$ cat src/rtl/rle_packer.sv
// rtl/rle_packer.sv - run-length packer: collapses equal consecutive samples into {count-1, value} words
// One registered output slot; pending-last and pending-flush flags drain through it when it frees.
module rle_packer #(
  parameter int dataw = 32,
  parameter int cntw  = 16
) (
  input  logic                   clk,
  input  logic                   reset,
  input  logic [dataw-1:0]       slave_tdata,
  input  logic                   slave_tvalid,
  input  logic                   slave_tlast,
  output logic                   slave_tready,
  output logic [cntw+dataw-1:0]  master_tdata,
  output logic                   master_tvalid,
  output logic                   master_tlast,
  input  logic                   master_tready,
  input  logic                   enable,
  input  logic                   flush,
  output logic [31:0]            word_count
);

  logic                  run_valid_q, run_valid_d;
  logic [dataw-1:0]      run_val_q, run_val_d;
  logic [cntw-1:0]       run_cnt_q, run_cnt_d;
  logic                  pend_last_q, pend_last_d;
  logic                  flush_pend_q, flush_pend_d;
  logic                  out_valid_q, out_valid_d;
  logic [cntw+dataw-1:0] out_data_q, out_data_d;
  logic                  out_last_q, out_last_d;
  logic [31:0]           word_count_q, word_count_d;

  logic slot_free;
  logic accept;
  logic run_sat;
  logic extend;

  assign slot_free    = !out_valid_q || master_tready;
  assign slave_tready = !reset && slot_free && !pend_last_q && !flush_pend_q && !flush;
  assign accept       = slave_tvalid && slave_tready;
  assign run_sat      = &run_cnt_q;
  assign extend       = run_valid_q && (slave_tdata == run_val_q) && !run_sat && enable;

  assign master_tvalid = out_valid_q;
  assign master_tdata  = out_data_q;
  assign master_tlast  = out_last_q;
  assign word_count    = word_count_q;

  always_comb begin
    run_valid_d  = run_valid_q;
    run_val_d    = run_val_q;
    run_cnt_d    = run_cnt_q;
    pend_last_d  = pend_last_q;
    flush_pend_d = flush_pend_q;
    out_valid_d  = out_valid_q;
    out_data_d   = out_data_q;
    out_last_d   = out_last_q;
    word_count_d = word_count_q;

    if (out_valid_q && master_tready) begin
      out_valid_d  = 1'b0;
      word_count_d = word_count_q + 32'd1;
    end

    if (accept) begin
      if (!run_valid_q) begin
        // Bypass samples and single-sample last beats never linger as an open run
        if (!enable || slave_tlast) begin
          out_valid_d = 1'b1;
          out_data_d  = {cntw'(0), slave_tdata};
          out_last_d  = slave_tlast;
        end else begin
          run_valid_d = 1'b1;
          run_val_d   = slave_tdata;
          run_cnt_d   = '0;
        end
      end else if (extend) begin
        if (slave_tlast) begin
          out_valid_d = 1'b1;
          out_data_d  = {run_cnt_q + cntw'(1), slave_tdata};
          out_last_d  = 1'b1;
          run_valid_d = 1'b0;
        end else begin
          run_cnt_d = run_cnt_q + cntw'(1);
        end
      end else begin
        out_valid_d = 1'b1;
        out_data_d  = {run_cnt_q, run_val_q};
        out_last_d  = 1'b0;
        run_val_d   = slave_tdata;
        run_cnt_d   = '0;
        // The one-sample run just opened is the final word; it leaves via the pending path
        if (slave_tlast) begin
          pend_last_d = 1'b1;
        end
      end
    end else if ((pend_last_q || flush_pend_q) && slot_free) begin
      out_valid_d  = 1'b1;
      out_data_d   = {run_cnt_q, run_val_q};
      out_last_d   = 1'b1;
      run_valid_d  = 1'b0;
      pend_last_d  = 1'b0;
      flush_pend_d = 1'b0;
    end else if (flush && run_valid_q && !pend_last_q) begin
      flush_pend_d = 1'b1;
    end
  end

  always_ff @(posedge clk or posedge reset) begin
    if (reset) begin
      run_valid_q  <= 1'b0;
      run_val_q    <= '0;
      run_cnt_q    <= '0;
      pend_last_q  <= 1'b0;
      flush_pend_q <= 1'b0;
      out_valid_q  <= 1'b0;
      out_data_q   <= '0;
      out_last_q   <= 1'b0;
      word_count_q <= '0;
    end else begin
      run_valid_q  <= run_valid_d;
      run_val_q    <= run_val_d;
      run_cnt_q    <= run_cnt_d;
      pend_last_q  <= pend_last_d;
      flush_pend_q <= flush_pend_d;
      out_valid_q  <= out_valid_d;
      out_data_q   <= out_data_d;
      out_last_q   <= out_last_d;
      word_count_q <= word_count_d;
    end
  end

endmodule

$ cat config.mk
export PLATFORM = asap7
export DESIGN_NAME = rle_packer
export DESIGN_NICKNAME = d
export VERILOG_FILES = /design/src/rtl/rle_packer.sv
export SDC_FILE = /design/constraint.sdc
export NUM_CORES = 1
export LEC_CHECK = 0
export BUFFER_PORTS_ARGS = -buffer_cell BUFx4_ASAP7_75t_R
export CAP_MARGIN = 20
export CORE_ASPECT_RATIO = 0.5
export CORE_MARGIN = 1.5
export CORE_UTILIZATION = 42
export CORNER = WC
export CTS_BUF_LIST = BUFx4_ASAP7_75t_R
export DETAILED_ROUTE_END_ITERATION = 16
export PLACE_DENSITY = 0.65
export REMOVE_ABC_BUFFERS = 1
export SETUP_SLACK_MARGIN = 10.0
export SYNTH_ARGS = -nofsm -noshare
export SYNTH_HDL_FRONTEND = slang
export SYNTH_SLANG_ARGS = --single-unit
$ cat constraint.sdc
# times in ps, capacitances in fF
create_clock -name clk -period 1225 [get_ports clk]
set_input_delay 183.75 -clock clk [delete_from_list [all_inputs] [get_ports clk]]
set_output_delay 183.75 -clock clk [all_outputs]
set_load 1 [all_outputs]
* After elaboration in Yosys (flattened, before gate mapping)
Cells that the tools add are included.
Storage, ports and cells: register bits after elaboration 133, input port bits 39, output and inout port bits 83, logic and storage cells 88
Cells by class: $add $sub $neg 2, equality and inequality tests 9, mux-type cells 37, bitwise operators 1, reduce and logical (&&, ||, !) cells 30
Operators by type and width (count):
- $mux 48 | 6
- $mux 32 | 3
- $mux 16 | 4
- $add 32x1->32 const B | 1
- $eq 32x32->1 | 1
- $mux 1 | 24
- $add 16x1->16 const B | 1
- $reduce_and 16->1 | 1
- $logic_and 1x1->1 | 12
- $ne 2x2->1 const B | 5
- $reduce_and 3->1 | 3
- $logic_not 1->1 | 7
- $ne 4x4->1 const B | 1
- $reduce_and 4->1 | 1
- $reduce_bool 2->1 | 2
- $logic_or 1x1->1 | 3
- $ne 3x2->1 const B | 1
- $ne 3x3->1 const B | 1
- $reduce_and 2->1 | 1
- $not 1->1 | 1

* Depth between registers and ports, before layout
Gate-level depths: netlist of the first run.
depth in word-level cells 9, gate-level depth with buffers 13, mapped depth without buffers 8

* Worst setup path after synthesis of the first run
Ideal clock, no wire load.
path type input port to flip-flop, from input port reset, to register out_data_q[0] (netlist: master_tdata[0]), library setup time 40.6 ps, arrival time 1305.0 ps, path slack -120.7 ps, cell stages on the path 9, buffers on the path 2, cell sequence INVx1 > AND5x1 > NAND2x1 > OR3x1 > OR2x2 > OA21x2 > BUFx2 > BUFx2 > OAI22x1
On the way: word-level cells in the longest chain between the ends 8
Ends and longest elaborated chain:
- start: declaration | line 8 | input logic reset,
- $logic_not 1->1 (no source line) *
- $logic_and 1x1->1 * (4 in a row) | line 38 | assign slave_tready = !reset && slot_free && !pend_last_q && !flush_pend_q && !flush;
- net slave_tready | line 12 | output logic slave_tready,
- $logic_and 1x1->1 * | line 39 | assign accept = slave_tvalid && slave_tready;
- $ne 4x4->1 (no source line) (tied with other cells)
- $reduce_and 3->1 (no source line)
- end signal: assignment | line 126 | out_data_q <= out_data_d;
- end: declaration | line 28 | logic [cntw+dataw-1:0] out_data_q, out_data_d;
The timed path passes the listed nets; every way through them passes the cells marked *. A chain may end at the register's enable or synchronous reset.

* Final worst setup path of the first run
from register run_cnt_q[0], to register out_data_q[23] (netlist: master_tdata[23])
On the way: word-level cells in the longest chain between the ends 7
Ends and longest elaborated chain:
- start: declaration | line 24 | logic [cntw-1:0] run_cnt_q, run_cnt_d;
- start signal: assignment | line 122 | run_cnt_q <= run_cnt_d;
- $reduce_and 16->1 * | line 40 | assign run_sat = &run_cnt_q;
- $logic_not 1->1 * | line 41 | assign extend = run_valid_q && (slave_tdata == run_val_q) && !run_sat && enable;
- $logic_and 1x1->1 * (2 in a row) | line 41
- $mux 48 | line 76 | end else if (extend) begin
- $mux 48 | line 65 | if (!run_valid_q) begin
- $mux 48 | line 64 | if (accept) begin
Mark *: on every way between the ends. The rest lies on a longest branch, timed or not.

==> flow_results.org, run 1 <==
** GRT
- Entering global routing, the biggest net connects 49 pins.
- In the global route stage, overall resource usage came out at 0.0810.
- The via count of the first global-routing pass was 7754.
- Summed over all layers, the global routing overflow is 0.
- Global-route wire length before repair :: 3.99 mm

** Placed design
- Gp weighted congestion :: 0.608
- Quantity of I/O buffers inserted on ports :: 121
- Hpwl dp :: 1.84 mm
- At the placement stage, the worst setup path has a slack of 280 ps.
- In this run, placement finished with an instance count of 1099.

** Job
- Number of violations of the max-capacitance limit :: 0

** Critical path
- In this run the worst setup path begins at run_cnt_q[0].
- The worst setup path is launched from a register.
- Data arrival, critical path :: 1028 ps
- Worst EP required :: 1296 ps
- Number of cells traversed by the worst register-to-register path :: 9
- In this run the register-to-register setup slack is 268 ps.
- The worst setup path is of the reg2reg kind.
- Along the worst path, the maximum fanout reaches 36.
- The worst register-to-register path begins at run_cnt_q[0].
- STA classifies the critical path endpoint as a register.
- The endpoint identified for the worst register-to-register timing path is master_tdata[23].

** Power
- Pwr per Cell Area :: 3430 mW/mm^2
- The share of total power dissipated in combinational logic is 0.457.
- Total power :: 460 uW
- In this run the power spent charging and discharging nets is 166 uW.
- Across the VDD grid, the largest voltage drop is 1.17 mV.
- Net Sw Frac :: 0.361
- Clk pwr share :: 0.132
- The internal portion of the total power is 292 uW.
- Reg power frac :: 0.411
- Static leakage power :: 1250 nW

** Layout
- Signed area change from the synthesized netlist to the final layout :: 18.3%
- Excluding fillers, the count of instances in the completed layout stands at 1131.
- Number of diodes added for antenna fixing :: 0
- In the final layout, the share of cells above drive strength 1 is 0.289.
- Total Nets Final :: 1073
- Most common cell after layout, fill and taps aside :: BUFx4_ASAP7_75t_R
- Top library cells by usage in the layout, fill and taps aside :: 140 x BUFx4_ASAP7_75t_R, 133 x DFFASRHQNx1_ASAP7_75t_R, 133 x TIEHIx1_ASAP7_75t_R
- The layout has 1375 filler cells.

** Timing
- Period Utilization, post-route :: 0.781
- Headroom to the max-slew limit :: 0.0952
- For the pin with the worst max-slew slack, the measured transition is 290 ps.
- Final Max Slew Viols :: 0
- Setup TNS :: 0 ps
- Unrepaired setup endpoints after global routing :: false
- Post-route worst setup slack :: 268 ps
- The worst path in the final design needs a cycle of 957 ps, including I/O delays and setup.
- Timing would allow up to 1050 MHz.
- Setup violations remaining at the end of the flow were counted as 0.
- Setup clock skew after layout :: 8.36 ps
- Number of hold violations in the final report :: 0

** Run status
- Result of the run :: finished, final reports clean

** Min path
- Along the worst hold path, the cell count comes to 1.
- Hold Crit Endpoint :: master_tdata[47]
- Hold Path Class :: reg2reg
- Beginning of the worst hold path :: master_tdata[47]

** Clock tree
- H-tree depth reported by CTS :: 4
- After clock tree synthesis, the clock-pin slew on the worst setup and hold paths is 35 ps.
- Library cell used as clock root buffer :: BUFx4_ASAP7_75t_R
- Hold Buf Count CTS :: 0
- Counting along the longest clock path gives a buffer depth of 2.
- The number of gates resized after CTS was 0.
- The clock reaches the later pin of the worst-skew pair after 113 ps.
- Clock tree from TritonCTS :: done
- After clock tree synthesis, the setup repair step added 0 buffers.
- Number of buffers created by CTS :: 17
- Clock tree sinks :: 133

** Floorplan
- The die covers 383 um^2.
- In this run the horizontal extent of the chip is 26.2 um.
- Overall die height :: 14.6 um
- Area of the placeable core :: 263 um^2
- Pin placement for this block handled 122 I/O pins.
- The floorplan has 42 rows.
- The initial utilization of the core area, before any placement, comes to 0.431.

** Synthesis
- Sorting the synthesized cells by area gives the leading types as DFFASRHQNx1_ASAP7_75t_R 45%, AO21x1_ASAP7_75t_R 6.3%, OA21x2_ASAP7_75t_R 5.0%.
- Portion of the post-synthesis area used by sequential elements :: 0.445
- After technology mapping, the gate count stands at 800.
- Syn_area_per_cell :: 0.141 um^2
- For this run, the number of Yosys warnings is 1.
- Top cell type by total area after synthesis :: DFFASRHQNx1_ASAP7_75t_R
- Total of flip-flops plus latches after synthesis :: 133
- Unique cell type count in the Yosys netlist :: 31
- Of the post-synthesis cell area, the dominant cell type holds 0.445.
- Post-Syn Area :: 113 um^2

** Detailed routing
- After detailed routing, the number of vias per cell comes to 7.34.
- The final route contains 8296 vias.
- The first routing iteration left 181 violations.
- The first detailed-routing pass ran for 4 iterations.
- For this run, design rule violations remaining after detail routing come to 0.
- Drt total wl :: 2.51 mm
- After detailed routing, the average wire length per cell comes to 2.22 um.
- Antenna Nets Post-Route :: 0
## cell type report
type	instances	area, um^2	area share
Multi-Input combinational cell	511	54.5	0.407
Sequential cell	133	50.4	0.377
Timing Repair Buffer	129	13.2	0.0982
Tie cell	133	5.82	0.0434
Inverter	109	4.81	0.0359
Tap cell	84	2.45	0.0183
Clock buffer	19	1.94	0.0145
Clock inverter	13	0.846	0.00632
## power by group through the flow
| stage | clock network [mW] | registers, mW | logic [mW] |
|---|---|---|---|
| after floorplan | 0 | 0.187 | 0.151 |
| after global placement | 0 | 0.191 | 0.210 |
| after detailed placement | 0 | 0.191 | 0.211 |
| after CTS | 0.0623 | 0.189 | 0.212 |
| after global routing | 0.0656 | 0.192 | 0.222 |
| final | 0.0606 | 0.189 | 0.210 |
## critical path, stage by stage, from the launching register on
cell	delay, ps
DFFASRHQNx1_ASAP7_75t_R	143
OR5x1_ASAP7_75t_R	105
OR3x1_ASAP7_75t_R	89
OR4x1_ASAP7_75t_R	88
NAND3x2_ASAP7_75t_R	45
OR3x1_ASAP7_75t_R	118
AO21x2_ASAP7_75t_R	167
BUFx6f_ASAP7_75t_R	92
NOR2x1_ASAP7_75t_R	29
OAI22x1_ASAP7_75t_R	23
## how the worst max path moves through the flow
stage,endpoint,slack (ps),depth (start not counted)
after floorplan,master_tdata[34],-312,7
after global placement,master_tdata[26],293,9
after detailed placement,master_tdata[17],280,9
after CTS,master_tdata[23],273,9
after global routing,master_tdata[23],239,9
final,master_tdata[23],268,9
## synthesized netlist by cell type
master,count
INVx1_ASAP7_75t_R,109
OAI21x1_ASAP7_75t_R,13
AOI21x1_ASAP7_75t_R,4
AO21x1_ASAP7_75t_R,81
AND4x1_ASAP7_75t_R,34
AO221x1_ASAP7_75t_R,6
OR5x1_ASAP7_75t_R,12
BUFx3_ASAP7_75t_R,11
OA33x2_ASAP7_75t_R,1
OA21x2_ASAP7_75t_R,55
DFFASRHQNx1_ASAP7_75t_R,133
XNOR2x2_ASAP7_75t_R,28
AOI22x1_ASAP7_75t_R,14
OR3x1_ASAP7_75t_R,21
XOR2x2_ASAP7_75t_R,16
NOR3x1_ASAP7_75t_R,2
AO22x1_ASAP7_75t_R,1
AND3x1_ASAP7_75t_R,12
NAND3x2_ASAP7_75t_R,1
AND2x2_ASAP7_75t_R,8
NAND3x1_ASAP7_75t_R,3
XNOR2x1_ASAP7_75t_R,1
AO32x1_ASAP7_75t_R,1
NOR2x1_ASAP7_75t_R,44
OAI22x1_ASAP7_75t_R,32
OR2x2_ASAP7_75t_R,31
BUFx2_ASAP7_75t_R,35
AND5x1_ASAP7_75t_R,9
OR4x1_ASAP7_75t_R,22
TIEHIx1_ASAP7_75t_R,1
NAND2x1_ASAP7_75t_R,59
## flip-flops by register name, indices dropped and copies added (netlist names)
register / flops
word_count: 32
master_tlast: 1
master_tdata: 48
pend_last_q: 1
master_tvalid: 1
run_valid_q: 1
run_val_q: 32
flush_pend_q: 1
run_cnt_q: 16
## logic make-up (layout without fill, tap and decap cells)
group	Yosys count	after routing	synth area share
other cells	1	133	0.000386
xor+xnor	45	45	0.0639
flops	133	133	0.445
compound gates	208	208	0.200
buf+inv	155	270	0.0732
simple gates	258	258	0.217
## per-layer routing
metal	GRT usage	wire length, um	up-vias
M4	0.0207	194	136
M1	-	-	3073
M3	0.163	1250	491
M5	0.0312	121	0
M2	0.181	940	4596
M7	0	0	-
M6	0	0	0
## per-stage QoR
stage	util	area (um^2)	hold slack [ps]
2_1_floorplan	-	115	79.3
3_3_place_gp	0.499	131	82.8
3_5_place_dp	0.499	131	83.6
4_1_cts	0.510	134	83.2
5_1_grt	0.510	134	84.8
6_report	0.510	134	82.8
Power figures use the tool's default switching activity.
==> inputs of run 2 (changes only) <==
clock period = 870 ps   (was 1225 ps; I/O delays follow)
==> run 2 against run 1 <==
Compared with the run above:
- sequential power increased by 40%
- non-clock buffer count increased by 8
- global-route usage about the same
- first-iteration DRC count increased by 32%
- critical endpoint is now run_val_q[16]
- largest power group unchanged
- clock power increased by 46%
- maximum frequency increased by 29%
==> flow_results.org, run 2 (synthesis results as in run 1) <==
** Run status
- Result of the run :: finished, final reports clean

** Detailed routing
- Average routed wire per standard cell :: 2.21 um (-0.58%)
- The total iterations of the first detailed-routing run came to 4 (unchanged).
- Total length of routed M4 wires :: 190 um (-2.1%)
- Drt total wl :: 2.51 mm (about the same)
- The number of DRC markers after the initial detailed-route iteration came to 239 (+32%).
- Drc violations :: 0 (unchanged)
- Highest metal layer with signal wires :: M5
- The number of vias per cell after detailed routing is 7.40 (+0.91%).
- The number of vias after detailed routing came to 8423 (+1.5%).
- The number of nets with antenna violations after routing was 0 (unchanged).
- The detailed-routing wirelength on M2 is 929 um (-1.2%).
- M3 routed wirelength :: 1.29 mm (+2.7%)

** Timing
- Worst slew pin tran :: 230 ps (-59.2 ps)
- Period Utilization, post-route :: 0.855 (+0.0744)
- Setup repair after global routing left no endpoint under its margin.
- Maximum frequency from static timing analysis :: 1340 MHz (+29%)
- Number of hold violations in the final report :: 0 (unchanged)
- The shortest clock period the worst path allows after layout is 744 ps (-213 ps).
- The max-slew violation count is 0 (unchanged).
- The number of setup violations in the final report came to 0 (unchanged).
- The final clock skew came to 8.83 ps (+0.469 ps).
- Min Hold Slack :: 36.1 ps (-46.8 ps)
- Headroom to the max-slew limit :: 0.280 (+0.185)
- Setup TNS :: 0 ps (unchanged)

** Floorplan
- Initial cell density of the core :: 0.431 (unchanged)
- Overall die height :: 14.6 um (unchanged)
- The floorplan die width was 26.2 um (unchanged).
- The number of ports placed on the die boundary was 122 (unchanged).
- The placeable core area came to 263 um^2 (unchanged).
- Die Area :: 383 um^2 (unchanged)
- Rows :: 42 (unchanged)

** Clock tree
- Library cell used as clock root buffer :: BUFx4_ASAP7_75t_R
- TritonCTS built the clock tree.
- The TritonCTS sink count is 133 (unchanged).
- The number of setup buffers added after CTS came to 0 (unchanged).
- The clock latency reported for the late side of the worst-skew pair is 115 ps (about the same).
- The number of hold buffers added after CTS was 0 (unchanged).
- The number of CTS-inserted buffers came to 17 (unchanged).
- The clock-pin slew on the worst setup and hold paths was 36 ps (about the same).
- Clock Path Buffers :: 2 (unchanged)
- H-tree depth reported by CTS :: 4 (unchanged)
- The number of cells upsized or downsized after cts came to 0 (unchanged).

** Power
- Total net switching power :: 235 uW (+41%)
- Clk pwr share :: 0.136 (+0.004)
- Proportion of power drawn by combinational gates :: 0.455 (-0.002)
- The switching portion of total power was 0.362 (+0.000497).
- Static leakage power :: 1270 nW (+1.5%)
- The internal power component came to 413 uW (+41%).
- Total power :: 649 uW (+41%)
- The power per unit of standard cell area came to 4820 mW/mm^2 (+41%).
- The part of the total power dissipated in sequential elements was 0.409 (-0.002).
- The largest vdd supply drop was 1.98 mV (+69%).

** GRT
- The global-route usage over all layers came to 0.0812 (+0.000231).
- The sum of overflow across all layers after global routing was 0 (unchanged).
- The via count of the first global-routing pass is 7789 (+0.45%).
- Largest net degree at the start of global routing :: 76 (+55%)
- The global-route wire length before repair is 3.99 mm (about the same).

** Layout
- Proportion of layout cells with a drive suffix above 1 :: 0.294 (+0.00472)
- Number of diodes added for antenna fixing :: 0 (unchanged)
- The total number of nets in the final design came to 1081 (+0.75%).
- The flip-flop count of the largest register after layout was 48 (unchanged).
- Signed area change from the synthesized netlist to the final layout :: 18.9%
- The final instance area was 135 um^2 (+0.55%).
- Top library cells by usage in the layout, fill and taps aside :: 141 x BUFx4_ASAP7_75t_R, 133 x DFFASRHQNx1_ASAP7_75t_R, 133 x TIEHIx1_ASAP7_75t_R
- The storage element area came to 50.4 um^2 (unchanged).
- Fill cell total of the finished layout :: 1374 (-0.073%)
- Leaving out fill and tap cells, the most frequent cell in the layout is BUFx4_ASAP7_75t_R.
- Multi-input combinational cell area :: 54.5 um^2 (unchanged)

** Critical path
- Crit path launch type :: register
- Max FO, Critical Path :: 29 (-19%)
- Worst EP required :: 954 ps (-343 ps)
- Endpoint class of the critical path :: register
- The worst setup path is of the reg2reg kind.
- Setup slack of the most critical reg-to-reg path :: 126 ps (-142 ps)
- Data arrival, critical path :: 828 ps (-200 ps)

** Job
- The max capacitance violation total is 0 (unchanged).

** Placed design
- Quantity of I/O buffers inserted on ports :: 121 (unchanged)
- Gp weighted congestion :: 0.618 (+1.7%)
- The total half-perimeter wirelength after legalization and detailed placement is 1.83 mm (-0.61%).
- Cell area reported after detailed placement :: 132 um^2 (+0.53%)

** Min path
- Hold Path Class :: in2async
==> run 2: cell count changes in the layout (fill, tap and decap cells not counted) <==
| cell | delta |
|---|---|
| INVx2_ASAP7_75t_R | -7 |
| BUFx2_ASAP7_75t_R | +6 |
| INVx3_ASAP7_75t_R | +5 |
| BUFx4_ASAP7_75t_R | +1 |
| BUFx5_ASAP7_75t_R | +1 |
| BUFx6f_ASAP7_75t_R | +1 |
| INVx4_ASAP7_75t_R | +1 |
| INVx5_ASAP7_75t_R | -1 |
==> run 2: layer usage <==
layer  up-vias  global-route usage
M3         463               0.170
M1        3090                   -
M7           -                   0
M5           0              0.0259
M4         118              0.0264
M2        4752               0.173
M6           0                   0
==> run 2: worst paths after layout <==
path	start	to	depth (start not counted)
setup / recovery	run_cnt_q[0]	run_val_q[16]	9
hold / removal	reset	word_count[20]	2
setup reg to reg	run_cnt_q[0]	run_val_q[16]	9
hold reg to reg	master_tdata[25]	master_tdata[25]	1
max in group asynchronous	reset	master_tdata[23]	4
min in group clk	master_tready	flush_pend_q	3
==> run 2: area by class of cell <==
cell class / count / area share
multi-input combinational: 511 / 0.405
tie: 133 / 0.0432
inverter: 109 / 0.0357
clock buffer: 20 / 0.0152
timing repair buffer: 137 / 0.103
clock inverter: 11 / 0.00585
tap: 84 / 0.0182
sequential: 133 / 0.374
==> run 2: per-stage QoR <==
stage	utilization	setup slack [ps]	instances
finish	0.513	126	1138
global route	0.513	103	1138
CTS	0.513	134	1138
detailed placement	0.502	102	1107
global placement	0.502	111	1107
floorplan	-	-614	886
==> run 2: power groups by stage <==
stage / sequential, mW / combinational [mW] / clock (mW)
5_1_grt: 0.270 / 0.312 / 0.0950
6_report: 0.265 / 0.295 / 0.0885
4_1_cts: 0.266 / 0.298 / 0.0896
3_5_place_dp: 0.269 / 0.297 / 0
3_3_place_gp: 0.268 / 0.295 / 0
2_1_floorplan: 0.263 / 0.212 / 0
==> run 2: critical path, cell delays in order, from the launching register on <==
cell,delay [ps]
DFFASRHQNx1_ASAP7_75t_R,144
OR5x1_ASAP7_75t_R,105
OR3x1_ASAP7_75t_R,61
OR4x1_ASAP7_75t_R,80
NAND3x2_ASAP7_75t_R,47
NOR3x1_ASAP7_75t_R,42
OR2x2_ASAP7_75t_R,76
BUFx5_ASAP7_75t_R,82
NAND2x1_ASAP7_75t_R,28
OA21x2_ASAP7_75t_R,36
==> inputs of run 3 (changes only) <==
GPL_TIMING_DRIVEN = 0   (was default)
==> run 3 against run 2 <==
Compared with the run above:
- flip-flop and latch count unchanged
- critical path depth down 1
- non-clock buffer count rose by 5
- register-to-register slack got worse by 86 ps
- die area is the same
- clock skew is 1.3 ps higher
- global-route usage about the same
- setup slack lost 86 ps
- via count fell by 0.12%
- sequential share of layout area shrank 0.80 points
- critical path type unchanged
- largest cell class unchanged
- largest power group unchanged
- highest routed layer unchanged
==> flow_results.org, run 3 (synthesis results as in run 1) <==
** Floorplan
- Number of ports placed on the die boundary :: 122 (unchanged)
- Rows :: 42 (unchanged)
- The effective utilization at floorplan was 0.431 (unchanged).
- Die Area :: 383 um^2 (unchanged)
- Area of the placeable core :: 263 um^2 (unchanged)
- The floorplan die width came to 26.2 um (unchanged).
- Overall die height :: 14.6 um (unchanged)

** Job
- Number of violations of the max-capacitance limit :: 0 (unchanged)

** Timing
- Headroom to the max-slew limit :: 0.0975 (-0.183)
- Worst slew pin tran :: 289 ps (+58.5 ps)
- The number of setup violations in the final report was 0 (unchanged).
- The fmax was 1200 MHz (-10%).
- The final clock skew came to 10.1 ps (+1.27 ps).
- Setup repair after global routing left no endpoint under its margin.
- Post-route worst setup slack :: 40.0 ps (-85.7 ps)
- Number of hold violations in the final report :: 0 (unchanged)
- The final worst-path cycle share came to 0.954 (+0.0985).
- The max-slew violation count is 0 (unchanged).
- Setup TNS :: 0 ps (unchanged)
- The shortest clock period the worst path allows after layout came to 830 ps (+85.7 ps).

** Critical path
- Setup slack of the most critical reg-to-reg path :: 40 ps (-86 ps)
- Data arrival, critical path :: 908 ps (+80 ps)
- Worst EP required :: 948 ps (-6 ps)
- Endpoint class of the critical path :: register
- Reg-to-reg critical path startpoint :: run_cnt_q[1]
- Max FO, Critical Path :: 17 (-41%)
- The endpoint identified for the worst register-to-register timing path is run_cnt_q[15].
- Kind of critical path :: reg2reg
- STA classifies the critical path startpoint as a register.
- Number of cells traversed by the worst register-to-register path :: 8 (-1)

** Layout
- Proportion of layout cells with a drive suffix above 1 :: 0.299 (+0.00494)
- From synthesis to final layout, the design area changed by 21.5%.
- Number of diodes added for antenna fixing :: 0 (unchanged)
- Top library cells by usage in the layout, fill and taps aside :: 141 x BUFx4_ASAP7_75t_R, 133 x DFFASRHQNx1_ASAP7_75t_R, 133 x TIEHIx1_ASAP7_75t_R
- Total Nets Final :: 1086 (+0.46%)
- The number of fill cells came to 1381 (+0.51%).
- Flip-flop count of the largest register, all copies and words added :: 48 (unchanged)
- Most common cell after layout, fill and taps aside :: BUFx4_ASAP7_75t_R

** Clock tree
- The number of CTS-inserted buffers was 17 (unchanged).
- The TritonCTS sink count was 133 (unchanged).
- Clock Path Buffers :: 2 (unchanged)
- Clock tree from TritonCTS :: done
- Hold Buf Count CTS :: 0 (unchanged)
- H-tree depth reported by CTS :: 4 (unchanged)
- The clock latency reported for the late side of the worst-skew pair was 115 ps (about the same).
- The tree is rooted in a BUFx4_ASAP7_75t_R.
- Clock transition at the registers of the reported paths :: 38 ps (+2 ps)

** Power
- The power per unit of standard cell area was 4820 mW/mm^2 (about the same).
- The internal power component is 424 uW (+2.7%).
- Total net switching power :: 238 uW (+1.2%)
- Static leakage power :: 1360 nW (+6.5%)
- The part of the total power dissipated in sequential elements is 0.400 (-0.009).
- The logic gate share of total power was 0.466 (+0.011).
- The switching portion of total power is 0.358 (-0.00338).
- The proportion of power drawn by the clock network came to 0.133 (-0.003).
- Highest ir drop seen on vdd :: 1.64 mV (-17%)

** Placed design
- The total half-perimeter wirelength after legalization and detailed placement was 1.87 mm (+2.1%).
- The worst setup timing slack at the placement stage came to -51.1 ps (-153 ps).
- The routability congestion estimate was 0.609 (-1.5%).
- Quantity of I/O buffers inserted on ports :: 121 (unchanged)

** Detailed routing
- The number of vias per cell after detailed routing was 7.35 (-0.64%).
- The total DRC errors in the routed layout was 0 (unchanged).
- The total iterations of the first detailed-routing run is 3 (-1).
- WL M2 :: 961 um (+3.4%)
- Total length of routed M4 wires :: 178 um (-6.3%)
- The total detailed-routing wirelength was 2.51 mm (-0.20%).
- M3 routed wirelength :: 1.25 mm (-3.3%)
- Detailed Route Iter0 Violations :: 279 (+17%)
- Detailed-route via count :: 8413 (-0.12%)
- Average routed wire per standard cell :: 2.19 um (-0.72%)
- Antenna Nets Post-Route :: 0 (unchanged)

** GRT
- The maximum number of pins on one net before global-route repair came to 38 (-50%).
- The via count of the first global-routing pass came to 7779 (-0.13%).
- GRT Overall Usage :: 0.0815 (+0.000304)
- The global-route wire length before repair is 4.01 mm (+0.65%).
- Total congestion overflow after global routing :: 0 (unchanged)

** Run status
- Result of the run :: finished, final reports clean

** Min path
- Hold Path Class :: in2async
[run 3: cell types whose count changed in the layout (fill, tap and decap cells not counted), moves of 2 or more]
cell / before / now
BUFx12_ASAP7_75t_R: 0 / 3
BUFx12f_ASAP7_75t_R: 0 / 6
BUFx16f_ASAP7_75t_R: 0 / 3
BUFx2_ASAP7_75t_R: 9 / 3
BUFx3_ASAP7_75t_R: 2 / 0
BUFx5_ASAP7_75t_R: 2 / 0
BUFx6f_ASAP7_75t_R: 3 / 5
INVx2_ASAP7_75t_R: 3 / 8
INVx3_ASAP7_75t_R: 6 / 2
[run 3: power groups by stage]
stage,clock network (mW),logic [mW],registers (mW)
6_report,0.0885,0.309,0.266
5_1_grt,0.0962,0.325,0.270
4_1_cts,0.0906,0.311,0.266
3_5_place_dp,0,0.308,0.271
3_3_place_gp,0,0.301,0.271
2_1_floorplan,0,0.212,0.263
[run 3: worst max-delay path, stage by stage (launching register included)]
cell,delay [ps]
DFFASRHQNx1_ASAP7_75t_R,134
OR5x1_ASAP7_75t_R,104
OR3x1_ASAP7_75t_R,90
OR4x1_ASAP7_75t_R,89
NAND3x2_ASAP7_75t_R,49
NOR3x1_ASAP7_75t_R,94
AO21x1_ASAP7_75t_R,127
OR4x1_ASAP7_75t_R,81
OAI21x1_ASAP7_75t_R,17
[run 3: layout make-up]
cell class / instances / area [um^2] / share of cell area
flip-flops and latches: 133 / 50.4 / 0.366
well taps: 84 / 2.45 / 0.0178
repair buffers: 142 / 16.7 / 0.122
multi-input cells: 511 / 54.5 / 0.396
clock inverters: 12 / 0.816 / 0.00593
clock buffers: 20 / 2.04 / 0.0148
tie cells: 133 / 5.82 / 0.0423
inverters: 109 / 4.81 / 0.0350
[run 3: worst max-delay path by stage]
stage                       from                to  slack (ps)
floorplan                  reset  master_tdata[34]        -614
global placement           reset  master_tdata[47]       -1033
finish              run_cnt_q[1]     run_cnt_q[15]          40
CTS                 run_cnt_q[1]   master_tdata[5]          23
detailed placement         reset  master_tdata[30]         -51
global route        run_cnt_q[1]     run_cnt_q[15]          26
[run 3: what timing repair did]
action	CTS	global route
endpoints found under the setup margin	16	8
setup buffers	1	2
hold endpoints to repair	0	0
gates resized for setup	1	0
pin swaps	1	1
[run 3: per-layer routing]
layer / vias up / track usage / share of wire
M7: - / 0 / 0
M6: 0 / 0 / 0
M5: 0 / 0.0286 / 0.048
M4: 129 / 0.0262 / 0.071
M3: 465 / 0.165 / 0.50
M2: 4719 / 0.179 / 0.38
M1: 3100 / - / -
[run 3: per-stage QoR]
step                      power, mW  cell area (um^2)  hold WS, ps  std cells   util
after floorplan               0.476               115         79.3        886      -
after detailed placement      0.579               134         82.6       1109  0.512
after CTS                     0.668               137         34.5       1142  0.523
after global placement        0.572               130         82.4       1091  0.496
final                         0.663               138         36.9       1144  0.524
after global routing          0.692               138         26.0       1144  0.524
